### src/rtl/pilha_enderecos.sv
// Return-address / operand LIFO for the multicycle processor.
// Level-held push/pop strobes are edge-detected so each assertion is exactly one stack operation.
module pilha_enderecos #(
  parameter int WIDTH = 32,
  parameter int DEPTH = 16,
  parameter int CW    = $clog2(DEPTH + 1)
) (
  input  logic             i_clk,
  input  logic             i_rst_n,
  input  logic             i_push,
  input  logic             i_pop,
  input  logic [WIDTH-1:0] i_din,
  output logic [WIDTH-1:0] o_dout,
  output logic             o_empty,
  output logic             o_full,
  output logic [CW-1:0]    o_count,
  output logic             o_overflow,
  output logic             o_underflow
);

  localparam int AW = (DEPTH > 1) ? $clog2(DEPTH) : 1;

  logic [WIDTH-1:0] r_mem [DEPTH];
  logic [CW-1:0]    r_sp;
  logic             r_push_q;
  logic             r_pop_q;
  logic             r_overflow;
  logic             r_underflow;

  logic             w_push_ev;
  logic             w_pop_ev;
  logic             w_empty;
  logic             w_full;
  logic [AW-1:0]    w_top_idx;
  logic             w_wr_en;
  logic [AW-1:0]    w_wr_idx;
  logic [CW-1:0]    w_sp_nxt;
  logic             w_set_ovf;
  logic             w_set_unf;

  assign w_push_ev = i_push & ~r_push_q;
  assign w_pop_ev  = i_pop & ~r_pop_q;
  assign w_empty   = (r_sp == '0);
  assign w_full    = (r_sp == CW'(DEPTH));
  assign w_top_idx = AW'(r_sp - CW'(1));

  // Priority: simultaneous push+pop (replace top), then push, then pop.
  always_comb begin
    w_wr_en   = 1'b0;
    w_wr_idx  = w_top_idx;
    w_sp_nxt  = r_sp;
    w_set_ovf = 1'b0;
    w_set_unf = 1'b0;
    if (w_push_ev && w_pop_ev) begin
      w_wr_en = 1'b1;
      if (w_empty) begin
        w_wr_idx  = '0;
        w_sp_nxt  = CW'(1);
        w_set_unf = 1'b1;
      end
    end else if (w_push_ev) begin
      if (!w_full) begin
        w_wr_en  = 1'b1;
        w_wr_idx = AW'(r_sp);
        w_sp_nxt = r_sp + CW'(1);
      end else begin
        w_set_ovf = 1'b1;
      end
    end else if (w_pop_ev) begin
      if (!w_empty) begin
        w_sp_nxt = r_sp - CW'(1);
      end else begin
        w_set_unf = 1'b1;
      end
    end
  end

  always_ff @(posedge i_clk or negedge i_rst_n) begin
    if (!i_rst_n) begin
      r_sp        <= '0;
      r_push_q    <= 1'b0;
      r_pop_q     <= 1'b0;
      r_overflow  <= 1'b0;
      r_underflow <= 1'b0;
    end else begin
      r_sp        <= w_sp_nxt;
      r_push_q    <= i_push;
      r_pop_q     <= i_pop;
      r_overflow  <= r_overflow | w_set_ovf;
      r_underflow <= r_underflow | w_set_unf;
    end
  end

  // Storage is deliberately not reset; sp alone defines which entries are valid.
  always_ff @(posedge i_clk) begin
    if (w_wr_en) begin
      r_mem[w_wr_idx] <= i_din;
    end
  end

  assign o_dout      = w_empty ? '0 : r_mem[w_top_idx];
  assign o_empty     = w_empty;
  assign o_full      = w_full;
  assign o_count     = r_sp;
  assign o_overflow  = r_overflow;
  assign o_underflow = r_underflow;

endmodule

### config.mk
export PLATFORM = ihp-sg13g2
export DESIGN_NAME = pilha_enderecos
export DESIGN_NICKNAME = d
export VERILOG_FILES = /design/src/rtl/pilha_enderecos.sv
export SDC_FILE = /design/constraint.sdc
export NUM_CORES = 1
export LEC_CHECK = 0
export ABC_AREA = 0
export BUFFER_PORTS_ARGS = -buffer_cell sg13g2_buf_2
export CAP_MARGIN = 0
export CORE_MARGIN = 35
export CORE_UTILIZATION = 55
export DETAILED_ROUTE_END_ITERATION = 16
export PLACE_DENSITY = 0.78
export SLEW_MARGIN = 20
export SYNTH_ARGS = -nofsm -noshare
export SYNTH_HDL_FRONTEND = slang
export SYNTH_SLANG_ARGS = --single-unit
### constraint.sdc
create_clock -name i_clk -period 1.24 [get_ports i_clk]
set_input_delay 0.062 -clock i_clk [delete_from_list [all_inputs] [get_ports i_clk]]
set_output_delay 0.062 -clock i_clk [all_outputs]
set_load 0.01 [all_outputs]
==> flow_summary.json, run 1 <==
{
  "status": "complete, but fails checks",
  "violations": "max-fanout violations, negative setup slack",
  "r2r_end": "r_mem[4][10]$_DFFE_PP_",
  "skew_ns": 0.00935,
  "crit_fanout": 6,
  "numCtsBuffers": 83,
  "dieArea_mm2": 0.128,
  "fmax_mhz": 505,
  "worstSetupStartpointType": "register",
  "setup_slack_ns": -0.740,
  "relSlewSlack": 0.842,
  "num_rows": 75,
  "cap_violations": 0,
  "hpwl_um": 70000,
  "finish.instance_area_mm2": 0.0628,
  "placed_area_mm2": 0.0529,
  "layout.nets": 2799,
  "yosys_warnings": 1,
  "multi_input_comb_area_mm2": 0.0176,
  "core_mm2": 0.0816,
  "fillers": 2610,
  "r2r_setup_slack_ns": -0.74,
  "grt_pass1_vias": 18333,
  "synth_seq_area_share": 0.558,
  "drv_fanout": 1,
  "ys_types": 34,
  "wl_per_cell_um": 40.1,
  "cts.sinks": 521,
  "synth.most_common_cell": "mux2_1",
  "dp_slack_ns": -0.391,
  "firstDrtPassIters": 5,
  "hold_ws_ns": 0.113,
  "hp-class": "primary input to register",
  "end_kind": "register",
  "slowest_stage": "dfrbpq_2",
  "antenna_found_initial": 0,
  "drc_errors": 0,
  "initial_core_util": 0.560,
  "cts_tree": "built",
  "num_io_pins": 77,
  "drtAntennaViolNets": 0,
  "grt_max_degree": 17,
  "min_from": "i_din[5]",
  "portBuffers": 76,
  "endpoint": "r_mem[4][10]$_DFFE_PP_",
  "report.final.slew_viol_count": 0,
  "clkLatencyLatePin_ns": 0.33,
  "syn_area_per_cell_um2": 25.9,
  "crit_path_start": "o_count[0]$_DFFE_PN0P_",
  "grt-ovfl-total": 0,
  "dr_wl_metal3_um": 47300,
  "dr.max_layer_used": "Metal5",
  "power.density_mw_per_mm2": 1250,
  "synth_top_cell_area_share": 0.558,
  "synth_area_leaders": "dfrbpq_1 56%, mux2_1 22%, mux4_1 8.6%, buf_8 2.4%, buf_1 1.3%",
  "hold_viol": 0,
  "path_clk_slew_ns": 0.03,
  "dieWidth_um": 358,
  "num_vias": 18120,
  "finalSetupViolations": 551,
  "finalWeightedCongestion": 0.523,
  "syn_inst": 1764,
  "cts-root-buf": "buf_16",
  "drive_gt1_frac": 0.200,
  "critPathRequiredTime_ns": 1.45,
  "crit_chain": "buf_8, buf_2, nor2_2, buf_2, o21ai_1, buf_1, nand3_1, buf_1, a221oi_1, buf_2, buf_16, buf_16, buf_1, mux2_1",
  "clockBufferDepth": 3,
  "register_area_mm2": 0.0255,
  "finalCoreUtilization": 0.769,
  "arrival_ns": 2.19,
  "die_h_um": 358,
  "drtIter0Drc": 1353,
  "p_leak_nw": 1900,
  "critPathMaxStageDelay_ns": 0.22,
  "drt_wl_total_um": 111000,
  "drt-metal2-wl_um": 56000,
  "wl_metal4_um": 7610,
  "rsz0062_at_grt": "true",
  "vdd_drop_max_mv": 32.5,
  "path_class": "register to register",
  "timing.final.crit_share": 1.60,
  "synth.top_cells.by_count": "557 x mux2_1, 521 x dfrbpq_1, 103 x mux4_1",
  "worstReg2RegStart": "o_count[0]$_DFFE_PN0P_",
  "synth-seq-cells": 521,
  "grt_use_total": 0.101,
  "synth_top_area_cell": "dfrbpq_1",
  "netlist_area_mm2": 0.0458,
  "antenna_cells": 0,
  "total_power_mw": 78.4,
  "grt_pass1_wl_um": 148000,
  "taps": 0,
  "area_growth_pct": 37.2,
  "synth_top_flop_cell": "dfrbpq_1",
  "period_minus_slack_ns": 1.98,
  "htreeDepth": 4,
  "worst_slew_pin_slew_ns": 0.397,
  "vias_per_cell": 6.53,
  "reg2reg_depth": 14
}
area by class of cell:
type                       count  share of cell area
clock buffer                  98              0.0708
inverter                      15             0.00147
timing repair buffer         615               0.181
multi-input combinational   1015               0.280
tie                          512              0.0592
sequential                   521               0.407
clock inverter                 1           0.0000867
worst max-delay path, delay by kind of cell (launching register included):
family / cells / cell delay [ns]
mux: 1 / 0.17
flops: 1 / 0.22
simple gates: 2 / 0.21
compound gates: 2 / 0.31
buf+inv: 9 / 0.95
metal layers:
metal,GRT usage,up-vias
Metal1,-,8458
Metal2,0.236,8697
Metal3,0.166,916
Metal4,0.00832,49
Metal5,0,-
what timing repair did:
item                                   CTS  global route
endpoints found under the hold margin   96             0
hold buffers                            32             0
setup endpoints to repair              552           552
cloned                                   0             0
setup buffers                           51            86
resized for setup                      192           180
pin swaps                               67            61
cell families (layout without fill, tap and decap cells):
kind of cell	count (synthesis)	after routing	synth area share
other cells	1	512	0.000159
simple gates	182	182	0.0346
mux	660	660	0.307
flops	521	521	0.558
compound gates	165	165	0.0370
buf+inv	227	729	0.0614
xor+xnor	8	8	0.00254
cell usage in the layout (no fill, tap or decap), types with 2 or more instances in the layout:
cell type      netlist  routed
nor2_1              38      30
buf_4               30      21
a21oi_2              2      15
or2_1                4       3
inv_1               14      12
dfrbpq_2             0       5
nand2_2              0       7
a21o_1              12      12
a22oi_1             33      33
o21ai_1             51      51
nor3_2               0       5
mux4_1             103     103
nand2_1             35      28
inv_2                1       3
dlygate4sd3_1        0      32
nor2b_2              1       4
and2_2               0       2
buf_16               3     204
nor3_1              14       9
nand3_1             25      25
nor2b_1              8       5
and2_1              29      27
nor2_2               2      10
mux2_1             557     557
buf_2               48     139
xnor2_1              8       8
dfrbpq_1           521     516
a221oi_1            15      15
nand3b_1             5       5
nand4_1              3       3
nand2b_1            12      11
tiehi                1     512
buf_1               84     183
and3_2               3       3
a21oi_1             52      39
buf_8               47     134
sequential cells by signal, indices dropped and copies added, names as in the netlist:
name and count:
o_count 5, o_overflow 1, o_underflow 1, r_mem 512
r_pop_q 1, r_push_q 1
worst min-delay path by stage:
stage | end | cells past startpoint
after floorplan | r_pop_q$_DFF_PN0_ | 0
after global placement | r_push_q$_DFF_PN0_ | 1
after detailed placement | r_push_q$_DFF_PN0_ | 1
after CTS | r_mem[11][13]$_DFFE_PP_ | 3
after global routing | r_mem[11][13]$_DFFE_PP_ | 3
final | r_mem[15][5]$_DFFE_PP_ | 3
power by group:
group / internal, mW / switching, mW / total, mW
clock network: 11.5 / 5.47 / 16.9
logic: 15.2 / 9.99 / 25.2
registers: 33.3 / 3.07 / 36.3
total: 59.9 / 18.5 / 78.4
through the flow:
| stage | std cells | setup TNS, ns |
|---|---|---|
| finish | 2777 | -238.47 |
| detailed placement | 2532 | -112.40 |
| CTS | 2711 | -114.65 |
| global placement | 2532 | -97.20 |
| floorplan | 2275 | -13.79 |
| global route | 2777 | -248.78 |
No activity file was read; power rests on OpenSTA's default activity.
==> inputs of run 2 (changes only) <==
--- a/config.mk
+++ b/config.mk
@@ -10,7 +10,8 @@
 export CAP_MARGIN = 0
 export CORE_MARGIN = 35
-export CORE_UTILIZATION = 55
+export CORE_UTILIZATION = 60
 export DETAILED_ROUTE_END_ITERATION = 16
-export PLACE_DENSITY = 0.78
+export PLACE_DENSITY = 0.81
+export SKIP_CTS_REPAIR_TIMING = 1
 export SLEW_MARGIN = 20
 export SYNTH_ARGS = -nofsm -noshare
==> constraint.sdc (replaced) <==
create_clock -name i_clk -period 1.99 [get_ports i_clk]
set_input_delay 0.2985 -clock i_clk [delete_from_list [all_inputs] [get_ports i_clk]]
set_output_delay 0.2985 -clock i_clk [all_outputs]
set_load 0.01 [all_outputs]
==> run 2 against run 1 <==
  * The run still ends with max-fanout violations, negative setup slack unresolved
  * Die area fell by 6.7%
  * Sequential power fell by 38%
  * Utilization fell by 1.5 points
  * Sequential cell count did not move
  * Sequential share of layout area rose by 4.4 points
  * Highest routed layer unchanged
==> flow_summary.json, run 2 (synthesized netlist as in run 1, its figures left out) <==
{
  "status": "complete, but fails checks",
  "violations": "max-fanout violations, negative setup slack",
  "hold_ws_ns": 0.0411,
  "grt-ovfl-total": 0,
  "layout_commonest_cell": "mux2_1",
  "num_vias": 16874,
  "drc_errors": 0,
  "arrival_ns": 1.80,
  "top_register": "r_mem",
  "taps": 0,
  "finalWeightedCongestion": 0.490,
  "grt_max_degree": 17,
  "dieWidth_um": 346,
  "total_power_mw": 46.5,
  "crit_fanout": 7,
  "power.density_mw_per_mm2": 821,
  "drtAntennaViolNets": 0,
  "slowest_stage": "dfrbpq_2",
  "vdd_drop_max_mv": 30.1,
  "hp-class": "primary input to asynchronous set/reset pin",
  "dieArea_mm2": 0.120,
  "cts-root-buf": "buf_8",
  "worstReg2RegStart": "o_count[1]$_DFFE_PN0P_",
  "layout_common_cells": "557 x mux2_1, 516 x dfrbpq_1, 512 x tiehi",
  "num_rows": 72,
  "wl_per_cell_um": 37.6,
  "area_growth_pct": 23.8,
  "cts.sinks": 521,
  "grt_pass1_wl_um": 137000,
  "hpwl_um": 66900,
  "core_mm2": 0.0751,
  "p_leak_nw": 1690,
  "layout.nets": 2607,
  "antenna_found_initial": 0,
  "path_clk_slew_ns": 0.03,
  "setup_slack_ns": -0.109,
  "fmax_mhz": 476,
  "hold_viol": 0,
  "rsz0062_at_grt": "true",
  "portBuffers": 76,
  "drive_gt1_frac": 0.156,
  "numCtsBuffers": 83,
  "crit_chain": "buf_1, buf_1, nor2b_2, buf_2, buf_8, nand2b_1, and4_1, o21ai_1, nand3_1, buf_2",
  "num_io_pins": 77,
  "period_minus_slack_ns": 2.10,
  "firstDrtPassIters": 5,
  "htreeDepth": 4,
  "grt_pass1_vias": 17043,
  "end_kind": "primary output",
  "clkLatencyLatePin_ns": 0.43,
  "finalSetupViolations": 7,
  "worstSetupStartpointType": "register",
  "skew_ns": 0.0367,
  "relSlewSlack": 0.835,
  "timing.final.crit_share": 1.05,
  "antenna_cells": 0,
  "report.final.slew_viol_count": 0,
  "cap_violations": 0,
  "cts_tree": "built",
  "path_class": "register to primary output",
  "fillers": 2630,
  "worst_slew_pin_slew_ns": 0.413,
  "grt_use_total": 0.0979,
  "drtIter0Drc": 1154,
  "critPathRequiredTime_ns": 1.69,
  "die_h_um": 346,
  "clockBufferDepth": 3,
  "drv_fanout": 1,
  "largest_reg_flops": 512,
  "initial_core_util": 0.609,
  "vias_per_cell": 6.53,
  "critPathMaxStageDelay_ns": 0.21,
  "drt_wl_total_um": 97200,
  "crit_path_start": "o_count[1]$_DFFE_PN0P_"
}
[run 2: layout make-up]
| type | instances | area (um2) | area share |
|---|---|---|---|
| sequential | 521 | 25500 | 0.451 |
| tie | 512 | 3720 | 0.0656 |
| timing repair buffer | 423 | 5310 | 0.0938 |
| inverter | 15 | 103 | 0.00182 |
| clock inverter | 1 | 5.44 | 0.0000961 |
| multi-input combinational | 1015 | 17600 | 0.310 |
| clock buffer | 98 | 4420 | 0.0781 |
[run 2: where the power goes]
part | total, mW | internal (mW) | switching [mW]
clock network | 10.4 | 7.11 | 3.34
registers | 22.5 | 20.7 | 1.80
logic | 13.5 | 8.03 | 5.51
[run 2: path summary, 6_finish.rpt]
check,end,slack (ns),cells past startpoint
worst max register to register,r_mem[5][12]$_DFFE_PP_,0.05,9
min in group i_clk,r_mem[3][5]$_DFFE_PP_,0.08,2
worst max-delay path,o_dout[23],-0.11,10
worst min-delay path,o_underflow$_DFF_PN0_,0.04,1
max in group asynchronous,o_count[0]$_DFFE_PN0P_,1.48,2
worst min register to register,o_underflow$_DFF_PN0_,0.29,1
[run 2: metrics by stage]
step / setup WS, ns / instance area [um2] / cells / setup TNS (ns) / util
global route: -0.282 / 56700 / 2585 / -10.16 / 0.754
floorplan: 0.430 / 49500 / 2275 / 0 / -
finish: -0.109 / 56700 / 2585 / -0.291 / 0.754
global placement: -0.0164 / 50100 / 2435 / -0.0735 / 0.667
CTS: -0.390 / 54500 / 2534 / -10.13 / 0.726
detailed placement: -0.135 / 50100 / 2435 / -3.03 / 0.667
[run 2: routing by layer]
layer / up-vias / global-route usage / routed length, um / part of all wire
Metal1: 8041 / - / - / -
Metal2: 8160 / 0.241 / 51400 / 0.53
Metal3: 657 / 0.156 / 41100 / 0.42
Metal4: 16 / 0.00266 / 4500 / 0.046
Metal5: - / 0 / 134 / 0.0014
[run 2: critical path: cells and delay by family, from the launching register on]
family,cells,cell delay (ns)
buffers and inverters,5,0.52
and+or+nand+nor,4,0.49
DFF,1,0.21
AOI/OAI and AO/OA,1,0.14
==> inputs of run 3 (changes only) <==
Settings changed: ABC_CLOCK_PERIOD_IN_PS set to 1990, PLACE_DENSITY 0.81 to 0.86.
==> run 3 against run 2 <==
  * The run still ends with max-fanout violations, negative setup slack unresolved
  * Sequential cell count is the same
  * Clock-buffer cell count did not move
  * Non-clock buffer count decreased by 26
  * Critical path depth decreased by 2
  * Clock power is essentially flat
  * Combinational power down 3%
  * Largest cell class unchanged
  * Highest routed layer unchanged
==> flow_summary.json, run 3 (synthesized netlist as in run 1, its figures left out) <==
{
  "grt-ovfl-total": 0,
  "antenna_found_initial": 0,
  "relSlewSlack": 0.853,
  "slowest_stage": "dfrbpq_2",
  "arrival_ns": 1.79,
  "drv_fanout": 1,
  "timing.final.crit_share": 1.05,
  "seqPwrFrac": 0.490,
  "worstSetupStartpointType": "register",
  "path_class": "register to primary output",
  "vdd_drop_max_mv": 17.5,
  "rsz0062_at_grt": "true",
  "grt_pass1_vias": 17399,
  "top_register": "r_mem",
  "switching_power_mw": 10.9,
  "num_io_pins": 77,
  "portBuffers": 76,
  "wl_per_cell_um": 39.8,
  "crit_fanout": 7,
  "numCtsBuffers": 83,
  "setup_slack_ns": -0.0983,
  "drtAntennaViolNets": 0,
  "critPathRequiredTime_ns": 1.69,
  "antenna_cells": 0,
  "initial_core_util": 0.609,
  "largest_reg_flops": 512,
  "status": "complete, but fails checks",
  "dieWidth_um": 346,
  "finalSetupViolations": 24,
  "taps": 0,
  "hpwl_um": 67300,
  "vias_per_cell": 6.82,
  "firstDrtPassIters": 5,
  "cts.sinks": 521,
  "p_leak_nw": 1750,
  "fin_setup_tns_ns": -1.27,
  "grt_pass1_wl_um": 141000,
  "area_growth_pct": 22.0,
  "combPwrFrac": 0.284,
  "grt_use_total": 0.100,
  "hp-class": "primary input to register",
  "clkLatencyLatePin_ns": 0.42,
  "drive_gt1_frac": 0.152,
  "finalWeightedCongestion": 0.499,
  "htreeDepth": 4,
  "skew_ns": 0.0135,
  "p_int_mw": 35.4,
  "crit_chain": "or2_2, nor2_2, xnor2_1, buf_2, buf_16, mux4_1, and2_1, buf_2",
  "power.density_mw_per_mm2": 829,
  "finalCoreUtilization": 0.743,
  "core_mm2": 0.0751,
  "grt_max_degree": 17,
  "num_rows": 72,
  "layout_commonest_cell": "mux2_1",
  "clockPowerShare": 0.227,
  "violations": "max-fanout violations, negative setup slack",
  "die_h_um": 346,
  "clockBufferDepth": 3,
  "fmax_mhz": 479,
  "cts_tree": "built",
  "layout_common_cells": "557 x mux2_1, 517 x dfrbpq_1, 512 x tiehi",
  "critPathMaxStageDelay_ns": 0.24,
  "drtIter0Drc": 1308,
  "report.final.slew_viol_count": 0,
  "placed_area_mm2": 0.0500,
  "drc_errors": 0,
  "period_minus_slack_ns": 2.09,
  "finish.instance_area_mm2": 0.0558,
  "drt_wl_total_um": 102000,
  "dieArea_mm2": 0.120,
  "crit_top_cell": "buf_2",
  "num_vias": 17449,
  "worst_slew_pin_slew_ns": 0.369,
  "swShare": 0.236,
  "path_clk_slew_ns": 0.03,
  "hold_viol": 0,
  "total_power_mw": 46.3,
  "cts-root-buf": "buf_8",
  "end_kind": "primary output",
  "layout.nets": 2581,
  "cap_violations": 0
}
## run 3: power by group through the flow
stage,combinational [mW],sequential (mW),clock (mW)
4_1_cts,11.7,22.6,10.4
3_5_place_dp,11.4,22.6,0
6_report,13.1,22.7,10.5
3_3_place_gp,11.1,22.3,0
5_1_grt,13.9,22.9,10.8
2_1_floorplan,8.72,21.8,0
## run 3: layout make-up
type	instances	area, um2
Sequential cell	521	25500
Clock buffer	98	4420
Clock inverter	1	5.44
Timing Repair Buffer	397	4510
Multi-Input combinational cell	1015	17500
Fill cell	2537	19300
Tie cell	512	3720
Inverter	15	99.8
## run 3: final timing paths
path	start	to	slack [ns]	cells after the start
max	o_count[1]$_DFFE_PN0P_	o_dout[22]	-0.1	8
min	i_din[13]	r_mem[12][13]$_DFFE_PP_	0.08	2
max reg2reg	o_count[1]$_DFFE_PN0P_	r_mem[1][14]$_DFFE_PP_	0.10	9
min reg2reg	r_mem[15][9]$_DFFE_PP_	r_mem[15][9]$_DFFE_PP_	0.31	1
max in group asynchronous	i_rst_n	r_pop_q$_DFF_PN0_	1.54	2
min in group asynchronous	i_rst_n	o_underflow$_DFF_PN0_	0.09	1
## run 3: per-layer routing
metal | wire, um | track usage | vias to the layer above | share of wire
Metal5 | 210 | 0 | - | 0.0021
Metal1 | - | - | 7977 | -
Metal2 | 52800 | 0.251 | 8511 | 0.52
Metal3 | 41700 | 0.154 | 928 | 0.41
Metal4 | 7170 | 0.00587 | 33 | 0.070
## run 3: through the flow
step | instances | hold WS [ns] | worst slack [ns]
2_1_floorplan | 2275 | 0.291 | 0.430
3_3_place_gp | 2425 | 0.307 | 0.136
3_5_place_dp | 2425 | 0.308 | 0.0627
4_1_cts | 2524 | -0.0418 | -0.471
5_1_grt | 2559 | 0.0327 | -0.222
6_report | 2559 | 0.0837 | -0.0983
## run 3: critical path: cells and delay by family (launching register included)
kind	cells	cell delay [ns]
AND/OR/NAND/NOR	3	0.40
buffers and inverters	3	0.33
multiplexers	1	0.23
flip-flops	1	0.24
XOR/XNOR	1	0.17
